`config.mk`:
```
export PLATFORM = ihp-sg13g2
export DESIGN_NAME = div32_seq
export DESIGN_NICKNAME = d
export VERILOG_FILES = /design/src/rtl/div32_seq_pkg.sv /design/src/rtl/div32_seq_div_step.sv /design/src/rtl/div32_seq.sv
export SDC_FILE = /design/constraint.sdc
export NUM_CORES = 1
export LEC_CHECK = 0
export ABC_CLOCK_PERIOD_IN_PS = 3350
export BUFFER_PORTS_ARGS = -buffer_cell sg13g2_buf_4
export CORE_ASPECT_RATIO = 1.75
export CORE_MARGIN = 20
export CORE_UTILIZATION = 40
export CTS_BUF_LIST = sg13g2_buf_16
export DETAILED_ROUTE_END_ITERATION = 10
export GPL_ROUTABILITY_DRIVEN = 0
export HOLD_SLACK_MARGIN = 0.1
export PLACE_DENSITY_LB_ADDON = 0.3
export SLEW_MARGIN = 20
export SYNTH_ARGS = -nofsm -noshare
export SYNTH_HDL_FRONTEND = slang
export SYNTH_HIERARCHICAL = 1
export SYNTH_SLANG_ARGS = --single-unit
```
`constraint.sdc`:
```
create_clock -name CLK -period 3.35 [get_ports CLK]
set_input_delay 0.67 -clock CLK [delete_from_list [all_inputs] [get_ports CLK]]
set_output_delay 0.67 -clock CLK [all_outputs]
set_load 0.1 [all_outputs]
```
`src/rtl/div32_seq_pkg.sv`:
```
// ---------------------------------------------------------------------------
// div32_seq_pkg
//   Shared definitions for the sequential divider: FSM state encoding and the
//   iteration count of the restoring shift-subtract loop.
// ---------------------------------------------------------------------------
package div32_seq_pkg;

  // Two-bit state encoding: IDLE=0, DIV=1, FIX=2.
  typedef enum logic [1:0] {
    ST_IDLE = 2'd0,
    ST_DIV  = 2'd1,
    ST_FIX  = 2'd2
  } state_e;

  // One quotient bit is produced per DIV cycle.
  localparam int unsigned ITERATIONS = 32;

  // Step counter width; must hold ITERATIONS-1.
  localparam int unsigned CNT_W = 6;

endpackage : div32_seq_pkg

```
`src/rtl/div32_seq_div_step.sv`:
```
// ---------------------------------------------------------------------------
// div32_seq_div_step
//   One purely combinational restoring-division iteration.
//   Ports:
//     rem_i      current partial remainder (always < divisor_i when divisor != 0)
//     dvd_msb_i  dividend bit shifted into the remainder this step
//     divisor_i  divisor magnitude
//     rem_o      partial remainder after the step
//     q_bit_o    quotient bit produced by the step
// ---------------------------------------------------------------------------
module div32_seq_div_step #(
  parameter int unsigned WIDTH = 32
) (
  input  logic [WIDTH-1:0] rem_i,
  input  logic             dvd_msb_i,
  input  logic [WIDTH-1:0] divisor_i,
  output logic [WIDTH-1:0] rem_o,
  output logic             q_bit_o
);

  logic [WIDTH:0] shifted;
  logic [WIDTH:0] trial;

  always_comb begin
    shifted = {rem_i, dvd_msb_i};
    trial   = shifted - {1'b0, divisor_i};
    // Because rem_i < divisor_i, shifted < 2*divisor_i, so the WIDTH+1-bit
    // difference never wraps and its top bit is an exact sign.
    q_bit_o = ~trial[WIDTH];
    rem_o   = q_bit_o ? trial[WIDTH-1:0] : shifted[WIDTH-1:0];
  end

endmodule : div32_seq_div_step

```
`src/rtl/div32_seq.sv`:
```
// ---------------------------------------------------------------------------
// div32_seq
//   Sequential WIDTH-bit divider, restoring shift-subtract, one quotient bit
//   per cycle. LO receives the quotient, HI the remainder (remainder carries
//   the dividend's sign in signed mode). Fixed 33-cycle latency from START
//   acceptance to DONE, including divide by zero.
//   Ports:
//     CLK     rising-edge clock
//     RST     synchronous active-high reset
//     START   request pulse, sampled only in IDLE
//     SIGNED  1 = two's-complement divide, captured with START
//     A, B    dividend / divisor, captured with START
//     BUSY    high while in DIV or FIX
//     DONE    one-cycle pulse, HI/LO valid from this cycle
//     HI, LO  remainder / quotient, held until the next result
// ---------------------------------------------------------------------------
module div32_seq #(
  parameter int unsigned WIDTH = 32
) (
  input  logic             CLK,
  input  logic             RST,
  input  logic             START,
  input  logic             SIGNED,
  input  logic [WIDTH-1:0] A,
  input  logic [WIDTH-1:0] B,
  output logic             BUSY,
  output logic             DONE,
  output logic [WIDTH-1:0] HI,
  output logic [WIDTH-1:0] LO
);

  import div32_seq_pkg::*;

  state_e             state_q, state_d;
  logic [CNT_W-1:0]   cnt_q,   cnt_d;
  logic [WIDTH-1:0]   quo_q,   quo_d;    // dividend shifts out, quotient shifts in
  logic [WIDTH-1:0]   dvs_q,   dvs_d;    // divisor magnitude
  logic [WIDTH-1:0]   rem_q,   rem_d;    // partial remainder
  logic [WIDTH-1:0]   a_q,     a_d;      // original A, returned on divide by zero
  logic               q_neg_q, q_neg_d;
  logic               r_neg_q, r_neg_d;
  logic               dz_q,    dz_d;
  logic [WIDTH-1:0]   hi_q,    hi_d;
  logic [WIDTH-1:0]   lo_q,    lo_d;
  logic               done_q,  done_d;

  logic [WIDTH-1:0]   step_rem;
  logic               step_q_bit;
  logic               a_is_neg;
  logic               b_is_neg;

  div32_seq_div_step #(
    .WIDTH (WIDTH)
  ) u_div_step (
    .rem_i     (rem_q),
    .dvd_msb_i (quo_q[WIDTH-1]),
    .divisor_i (dvs_q),
    .rem_o     (step_rem),
    .q_bit_o   (step_q_bit)
  );

  assign a_is_neg = SIGNED & A[WIDTH-1];
  assign b_is_neg = SIGNED & B[WIDTH-1];

  always_comb begin
    // NOTE: every variable gets its hold value first so that no path through
    // the case statement leaves one unassigned and infers a latch.
    state_d = state_q;
    cnt_d   = cnt_q;
    quo_d   = quo_q;
    dvs_d   = dvs_q;
    rem_d   = rem_q;
    a_d     = a_q;
    q_neg_d = q_neg_q;
    r_neg_d = r_neg_q;
    dz_d    = dz_q;
    hi_d    = hi_q;
    lo_d    = lo_q;
    done_d  = 1'b0;

    unique case (state_q)
      ST_IDLE: begin
        if (START) begin
          quo_d   = a_is_neg ? -A : A;
          dvs_d   = b_is_neg ? -B : B;
          a_d     = A;
          q_neg_d = a_is_neg ^ b_is_neg;
          r_neg_d = a_is_neg;
          dz_d    = (B == '0);
          rem_d   = '0;
          cnt_d   = '0;
          state_d = ST_DIV;
        end
      end

      ST_DIV: begin
        rem_d = step_rem;
        quo_d = {quo_q[WIDTH-2:0], step_q_bit};
        cnt_d = cnt_q + CNT_W'(1);
        if (cnt_q == CNT_W'(ITERATIONS - 1)) begin
          state_d = ST_FIX;
        end
      end

      ST_FIX: begin
        if (dz_q) begin
          lo_d = '1;
          hi_d = a_q;
        end else begin
          lo_d = q_neg_q ? -quo_q : quo_q;
          hi_d = r_neg_q ? -rem_q : rem_q;
        end
        done_d  = 1'b1;
        state_d = ST_IDLE;
      end

      default: state_d = ST_IDLE;
    endcase
  end

  // NOTE: all state, including the datapath registers, is cleared on reset so
  // an abandoned operation leaves nothing behind and HI/LO read zero.
  always_ff @(posedge CLK) begin
    // NOTE: non-blocking assignments so every flop samples the pre-edge value.
    if (RST) begin
      state_q <= ST_IDLE;
      cnt_q   <= '0;
      quo_q   <= '0;
      dvs_q   <= '0;
      rem_q   <= '0;
      a_q     <= '0;
      q_neg_q <= 1'b0;
      r_neg_q <= 1'b0;
      dz_q    <= 1'b0;
      hi_q    <= '0;
      lo_q    <= '0;
      done_q  <= 1'b0;
    end else begin
      state_q <= state_d;
      cnt_q   <= cnt_d;
      quo_q   <= quo_d;
      dvs_q   <= dvs_d;
      rem_q   <= rem_d;
      a_q     <= a_d;
      q_neg_q <= q_neg_d;
      r_neg_q <= r_neg_d;
      dz_q    <= dz_d;
      hi_q    <= hi_d;
      lo_q    <= lo_d;
      done_q  <= done_d;
    end
  end

  assign BUSY = (state_q == ST_DIV) || (state_q == ST_FIX);
  assign DONE = done_q;
  assign HI   = hi_q;
  assign LO   = lo_q;

endmodule : div32_seq

```
==> results of run 1 <==
## repair_timing
item / 4_1_cts / 5_1_grt
setup buffers: 0 / 3
endpoints found under the hold margin: 0 / 0
endpoints found under the setup margin: 0 / 5
## state kept, by name (all words and copies together), names as in the netlist
| name | count |
|---|---|
| dz_q | 1 |
| cnt_q | 6 |
| state_q | 2 |
| r_neg_q | 1 |
| a_q | 32 |
| DONE | 1 |
| quo_q | 32 |
| dvs_q | 32 |
| rem_q | 32 |
| LO | 32 |
| q_neg_q | 1 |
| HI | 32 |
## power groups by stage
stage	clock network (uW)	logic, uW	registers, uW
2_1_floorplan	0	1660	3690
3_3_place_gp	0	2110	3780
3_5_place_dp	0	2150	3790
4_1_cts	2220	2170	3760
5_1_grt	2310	2430	3780
6_report	2210	2210	3760
## cell type report
class                   instances  share of cell area
clock inverters                 1            0.000320
inverters                      95              0.0154
multi-input cells            1684               0.492
flip-flops and latches        204               0.293
tie cells                     204              0.0435
clock buffers                  33              0.0439
repair buffers                389               0.111
## kinds of logic after synthesis
logic type	after synthesis	synth area share
flops	204	0.341
buf+inv	318	0.0864
xor+xnor	135	0.0669
simple gates	944	0.291
mux	37	0.0236
other cells	1	0.000248
compound gates	568	0.190
## Yosys cell counts, types with 2 or more instances
master and count:
buf_1 186, inv_2 4, nand3_1 82, a22oi_1 79, and4_1 11, or2_2 2
a21oi_1 213, nand2_1 244, buf_8 19, buf_2 10, and2_1 24, nor2b_1 41
nand3b_1 4, or2_1 28, dfrbpq_1 204, a21o_1 22, nor4_1 68, xnor2_1 71
and3_1 23, or4_1 27, nand2b_1 45, xor2_1 64, nor4_2 5, nor2_1 164
nand4_1 66, mux2_1 36, nor2_2 2, inv_1 91, nor3_2 4, buf_4 8
a221oi_1 34, nor3_1 87, o21ai_1 218, or3_1 13
## how the worst min path moves through the flow
stage,start,to,cells past startpoint
after floorplan,a_q[30],a_q[30],2
after detailed placement,a_q[0],a_q[0],2
final,HI[6],HI[6],2
after global placement,a_q[0],a_q[0],2
after CTS,a_q[0],a_q[0],2
after global routing,a_q[19],a_q[19],2
## tightest hold or removal path: stages, from the launching register on
cell      delay (ps)
dfrbpq_1         180
nand2_1           40
o21ai_1           50
## through the flow
| step | power, uW | area [sq um] | utilization | worst slack [ps] |
|---|---|---|---|---|
| detailed placement | 5940 | 32500 | 0.454 | 203 |
| finish | 8180 | 34100 | 0.475 | 243 |
| global placement | 5890 | 32500 | 0.454 | 303 |
| global route | 8520 | 34100 | 0.475 | 83.3 |
| CTS | 8150 | 34000 | 0.475 | 174 |
| floorplan | 5350 | 30800 | - | 946 |
## metal layers
metal / up-vias / GRT usage
Metal5: - / 0
Metal4: 14 / 0.0166
Metal3: 1080 / 0.137
Metal2: 8099 / 0.279
Metal1: 8504 / -
==> results.md, run 1 <==
- Status: finished clean
- Count of different cell masters after synthesis: 42
- Sink Count: 204
- Die width: 245 um
- Worst slew margin: 0.739
- Area of the multi-input gates: 0.0168 sq mm
- Largest cells by area after synthesis: dfrbpq_1, o21ai_1, a21oi_1
- Cell taking the most area after synthesis: dfrbpq_1
- Synth Cell Area: 0.0293 sq mm
- FF/Latch Area: 0.00999 sq mm
- Max-fanout violation count: 0
- Sequential share of the synthesized area: 0.341
- Clock Tree Buf Depth: 3
- Final hold vios: 0
- Final nets: 2677
- Fmax: 322 MHz
- Final WL: 78500 um
- Metal3 wire len: 29600 um
- Crit path largest cell delay: 300 ps
- Arr. time, crit path: 3250 ps
- Clock Pin Slew Worst Setup and Hold Paths: 30 ps
- Final Non-Filler Cells: 2610
- Required @ worst endpoint: 3490 ps
- Tightest Pin Transition: 655 ps
- Pin count of the biggest net entering global routing: 9
- Routed via count: 17700
- WL Metal2: 40000 um
- Antenna violations before repair: 0
- Crit start category: register
- Combinational Power Share: 0.270
- # rows: 93
- Number of global-route vias before repair: 16400
- Sw power: 2340 uW
- Min Hold Slack: 295 ps
- Cells on worst reg2reg path: 17
- Int Pwr: 5840 uW
- Slew Viols, Final: 0
- Critical Path Slowest Stage Cell: or4_1
- Final Setup Violations: 0
- RSZ-0062 raised after global routing: no
- Worst R2R End: rem_q[27]
- TAP cells: 0
- Area share of the largest cell type after synthesis: 0.341
- Sw Share: 0.286
- CTS Hold Bufs: 0
- Commonest non-fill, non-tap cell in the layout: buf_1
- Later-pin clock latency in the skew report: 260 ps
- Dpl cells: 2573
- CTS tree: built
- I/O Pins: 134
- Fill cells: 4391
- Number of CTS-inserted buffers: 31
- Delay-heaviest family, CP: simple AND/OR/NAND/NOR gates
- Global-route usage over all layers: 0.105
- Share of cells above drive strength 1: 0.0739
- Syn. warnings: 4
- Cts repair resizes: 0
- HPWL Detailed: 64600 um
- Most frequent cells in the layout: buf_1, nand2_1, o21ai_1
- N_diodes: 0
- Flop pwr share: 0.459
- Core area: 0.0717 sq mm
- First-pass GRT wire length: 118000 um
- Clock root cell: buf_16
- CP Max Fanout: 8
- Iter 0 DRT Violations: 1461
- RR Startpoint: dvs_q[0]
- Yosys reg bits: 204
- Crit-path cells: nor2b_2, o21ai_1, a22oi_1, buf_2, a221oi_1, or4_1, a21o_2, a221oi_1, or3_2, a21oi_2, nor2_2, buf_1, buf_1, mux2_1, nand4_1, a22oi_1, inv_1
- Routed Antenna Nets: 0
- IO Port Bufs: 133
- Avg Cell Area, Syn: 13.3 sq um
- Top FF cell, synth: dfrbpq_1
- Setup TNS Final: 0 ps
- Tmin final: 3110 ps
- DRC viols: 0
- Wire length per cell: 30.1 um
- Die area: 0.0973 sq mm
- Clock power frac: 0.270
- Syn Inst Count: 2207
- CP Launch Point: dvs_q[0]
- GRT Residual Overflow: 0
- Reported max-cap violation count: 0
- Growth of design area from synthesis to finish: 16.3%
- Router iterations before antenna repair: 5
- Clock skew: 8.61 ps
- Stages on the worst setup path: 17
- Vias/cell: 6.78
- Die Height: 398 um
- CP endpoint kind: register
- WS Path Type: reg -> reg
- H-tree levels: 2
- PD cells: 240 mW/mm^2
- Starting Density: 0.408
- Final worst-path cycle share: 0.928
- Reg2Reg Setup Slack: 240 ps
- Lkg Pwr: 2.50 uW
- Top sig layer: Metal5
- Critical Path Sink: rem_q[27]
- Buf+Inv Stages, Crit Path: 4
- Min-Delay Path Class: reg -> reg
- Metal4 WL post-DR: 8920 um
- Worst vdd ir: 7.06 mV
(Power assumes the default switching activity.)
==> run 2: changes to the inputs <==
Settings changed: CORE_UTILIZATION 40 to 46.
==> results.md, run 2 (synthesis gave the netlist of run 1 again) <==
- Status: finished clean
- CTS tree: built
- I/O Pins: 134
- Starting Density: 0.467
- Buf+Inv Stages, Crit Path: 3
- Fmax: 326 MHz
- CTS Hold Bufs: 0
- Vias/cell: 6.77
- H-tree levels: 2
- Wire length per cell: 29.9 um
- IO Port Bufs: 133
- Clock skew: 10.3 ps
- Number of global-route vias before repair: 16200
- Commonest non-fill, non-tap cell in the layout: buf_1
- Delay-heaviest family, CP: compound AO/OA/AOI/OAI gates
- Setup TNS Final: 0 ps
- Min-Delay Path Class: reg -> reg
- Metal3 wire len: 27900 um
- Routed Antenna Nets: 0
- Growth of design area from synthesis to finish: 16.2%
- Die area: 0.0863 sq mm
- Global-route usage over all layers: 0.117
- # rows: 87
- Lkg Pwr: 1.94 uW
- Iter 0 DRT Violations: 1656
- Router iterations before antenna repair: 5
- PD cells: 241 mW/mm^2
- Most frequent cells in the layout: buf_1, nand2_1, o21ai_1
- Reported max-cap violation count: 0
- Clock Tree Buf Depth: 3
- Metal4 WL post-DR: 10100 um
- Antenna violations before repair: 0
- Final nets: 2674
- Required @ worst endpoint: 3500 ps
- Crit-path cells: nor2b_2, o21ai_1, a22oi_1, a221oi_1, or4_1, a21o_2, a221oi_1, or3_2, a21oi_2, nor2_2, buf_1, buf_1, mux2_1, nand4_1, a22oi_1, inv_1
- Crit path largest cell delay: 290 ps
- First-pass GRT wire length: 117000 um
- Routed via count: 17700
- Final worst-path cycle share: 0.916
- CP Max Fanout: 8
- Final hold vios: 0
- Clock root cell: buf_16
- Tot Pwr: 8190 uW
- HPWL Detailed: 64000 um
- Arr. time, crit path: 3210 ps
- Tmin final: 3070 ps
- Max-fanout violation count: 0
- Worst vdd ir: 14.6 mV
- GRT Residual Overflow: 0
- Share of cells above drive strength 1: 0.0752
- Critical Path Slowest Stage Cell: or4_1
- Die Height: 374 um
- Pin count of the biggest net entering global routing: 9
- Sink Count: 204
- Core area: 0.0627 sq mm
- CP endpoint kind: register
- RSZ-0062 raised after global routing: no
- N_diodes: 0
- Die width: 231 um
- WL Metal2: 39900 um
- Final Setup Violations: 0
- Slew Viols, Final: 0
- Later-pin clock latency in the skew report: 260 ps
- Number of CTS-inserted buffers: 31
- Clock Pin Slew Worst Setup and Hold Paths: 30 ps
- DRC viols: 0
- WS Path Type: reg -> reg
- Tightest Pin Transition: 511 ps
- TAP cells: 0
- Worst slew margin: 0.796
- Crit start category: register
- Final WL: 78000 um
run 2: path summary, 6_finish.rpt:
kind                            startpoint   endpoint  slack [ps]  cells after the start
worst max-delay path              dvs_q[0]  rem_q[27]         280                     16
worst max register to register    dvs_q[0]  rem_q[27]         280                     16
worst min-delay path               a_q[25]    a_q[25]         290                      2
worst min register to register     a_q[25]    a_q[25]         290                      2
run 2: layer usage:
metal	global-route usage	share of wire
Metal4	0.0248	0.13
Metal5	0	0.0011
Metal2	0.324	0.51
Metal3	0.143	0.36
run 2: worst min-delay path, stage by stage, from the launching register on:
cell and delay (ps):
dfrbpq_1 170, nand2_1 40, a21oi_1 50
run 2: area by class of cell:
class	count	area, sq um
sequential	204	9990
timing repair buffer	386	3780
inverter	95	524
clock buffer	33	1500
multi-input combinational	1684	16800
clock inverter	1	10.9
fill	3711	28600
tie	204	1480
run 2: metrics by stage:
step	instances	hold slack (ps)	util	cell area (sq um)	setup WS [ps]
after floorplan	2410	275	-	30800	946
after global placement	2571	286	0.519	32500	390
after detailed placement	2571	290	0.519	32500	280
after CTS	2605	296	0.543	34000	256
after global routing	2607	307	0.543	34000	54.3
final	2607	295	0.543	34000	282
run 2: power breakdown:
part | switching (uW) | internal, uW | total [uW]
Combinational | 1390 | 830 | 2220
Clock | 787 | 1440 | 2220
Sequential | 177 | 3570 | 3750
Total | 2350 | 5840 | 8190
run 2: what timing repair did:
item,4_1_cts,5_1_grt
gates resized for setup,0,1
setup endpoints to repair,0,3
setup buffers,0,2
==> run 3: changes to the inputs <==
Settings changed: SYNTH_HIERARCHICAL 1 to not set.
==> results.md, run 3 <==
- Growth of design area from synthesis to finish: 14.6%
- Required @ worst endpoint: 3470 ps
- TAP cells: 0
- Syn Inst Count: 1853
- Non-Filler Cell Area, Final: 0.0292 sq mm
- Arr. time, crit path: 2820 ps
- Largest cells by area after synthesis: dfrbpq_1, nand2_1, o21ai_1
- Clock root cell: buf_16
- RSZ-0062 raised after global routing: no
- Yosys reg bits: 204
- N_diodes: 0
- Simple-gate share of the synthesized area: 0.236
- Worst vdd ir: 14.5 mV
- Router iterations before antenna repair: 5
- Vias/cell: 5.97
- Tightest Pin Transition: 507 ps
- Lkg Pwr: 1.71 uW
- Setup TNS Final: 0 ps
- WL Metal2: 31200 um
- Routed Antenna Nets: 0
- Top FF cell, synth: dfrbpq_1
- Metal4 WL post-DR: 3020 um
- Post-DP Area: 0.0277 sq mm
- Pin count of the biggest net entering global routing: 9
- CP endpoint kind: register
- Synth Cell Area: 0.0255 sq mm
- Most frequent cell after synthesis: nand2_1
- HPWL Detailed: 45000 um
- Routed via count: 12600
- Clock power frac: 0.343
- Flop pwr share: 0.553
- Tmin final: 2700 ps
- Cell taking the most area after synthesis: dfrbpq_1
- Later-pin clock latency in the skew report: 260 ps
- PD cells: 219 mW/mm^2
- Count of different cell masters after synthesis: 39
- Sequential share of the synthesized area: 0.392
- Starting Density: 0.469
- GRT Residual Overflow: 0
- Tot Pwr: 6400 uW
- Min-Delay Path Class: reg -> reg
- Number of CTS-inserted buffers: 31
- Fmax: 371 MHz
- Global-route usage over all layers: 0.0941
- CP Max Fanout: 8
- First-pass GRT wire length: 84300 um
- Die width: 218 um
- CTS Hold Bufs: 0
- Final hold vios: 0
- Antenna violations before repair: 0
- Post-synthesis compound-gate area fraction: 0.166
- Largest family of logic cells by synthesized area: simple AND/OR/NAND/NOR gates
- Combinational Power Share: 0.104
- Clock skew: 7.93 ps
- Final WL: 54900 um
- Iter 0 DRT Violations: 885
- Post-synth top cells: nand2_1, dfrbpq_1, o21ai_1
- Clock Tree Buf Depth: 3
- Die Height: 352 um
- Clock Pin Slew Worst Setup and Hold Paths: 30 ps
- Sink Count: 204
- Final Setup Violations: 0
- Final nets: 2185
- Most frequent cells in the layout: nand2_1, dfrbpq_1, tiehi
- Core area: 0.0544 sq mm
- Crit start category: register
- IO Port Bufs: 133
- Die area: 0.0766 sq mm
- Sw power: 1260 uW
- Wire length per cell: 25.9 um
- CTS tree: built
- Status: finished clean
- Worst slew margin: 0.798
- Sw Share: 0.196
- Xor and xnor area share after synthesis: 0.103
- Share of cells above drive strength 1: 0.102
- WS Path Type: reg -> reg
- Max-fanout violation count: 0
- DRC viols: 0
- Reported max-cap violation count: 0
- Syn. warnings: 1
- Post-CTS Setup Repair Bufs: 0
- Int Pwr: 5140 uW
- H-tree levels: 2
- Commonest non-fill, non-tap cell in the layout: nand2_1
- Number of global-route vias before repair: 12100
- Reg2Reg Setup Slack: 650 ps
- Mux contribution to synthesized area: 0.00427
- Cts repair resizes: 0
- # rows: 81
- Area share of the largest cell type after synthesis: 0.392
- Final worst-path cycle share: 0.805
- I/O Pins: 134
- Slew Viols, Final: 0
- Metal3 wire len: 20700 um
- Avg Cell Area, Syn: 13.8 sq um
## run 3: cell count changes in the layout (fill, tap and decap cells not counted), sizes merged, moves of 26 or more
cell	delta
nor4	-58
nor2	-26
nand2	+103
xnor2	+42
o21ai	-30
nand3	-55
inv	-40
mux2	-30
a22oi	-63
nor3	-36
buf	-114
nand4	-55
## run 3: final timing paths
kind,endpoint,cells after the start,startpoint
setup / recovery,rem_q[11],14,rem_q[13]
hold / removal,a_q[1],2,a_q[1]
setup reg to reg,rem_q[11],14,rem_q[13]
hold reg to reg,a_q[1],2,a_q[1]
## run 3: cells by family (layout without fill, tap and decap cells)
kind of cell | Yosys count | in the layout
simple gates | 724 | 724
compound gates | 438 | 438
buf+inv | 299 | 361
flops | 204 | 204
xor+xnor | 181 | 181
mux | 6 | 6
other cells | 1 | 204
## run 3: through the flow
step                instances  worst slack (ps)  hold WS, ps  utilization
finish                   2118               652          299        0.538
global route             2118               408          309        0.538
CTS                      2118               646          300        0.538
detailed placement       2084               449          293        0.510
global placement         2084               479          287        0.510
floorplan                2056               860          278            -
## run 3: per-layer routing
metal   GRT usage  share of wire  vias to the layer above
Metal4    0.00340          0.055                        0
Metal3      0.123           0.38                      425
Metal1          -              -                     6510
Metal2      0.267           0.57                     5706
Metal5          0              0                        -
## run 3: power by group through the flow
stage	sequential, uW	combinational [uW]	clock, uW
finish	3540	665	2200
global route	3550	740	2300
CTS	3540	659	2210
detailed placement	3570	653	0
global placement	3560	644	0
floorplan	3490	558	0
## run 3: final cells by class
type | count | area [sq um]
fill | 3178 | 25100
multi-input combinational | 1349 | 13000
sequential | 204 | 9990
timing repair buffer | 272 | 2950
clock buffer | 33 | 1500
tie | 204 | 1480
inverter | 55 | 301
clock inverter | 1 | 10.9
## run 3: worst max-delay path, cell delays in order, from the launching register on
cell and delay, ps:
dfrbpq_1 270, nand2b_1 170, nand4_1 140, or4_1 230
nor2b_1 100, a221oi_1 240, a21oi_1 120, a221oi_1 200
a221oi_1 100, o21ai_1 150, buf_2 190, buf_2 170
and2_1 230, or4_1 140, nand4_1 100
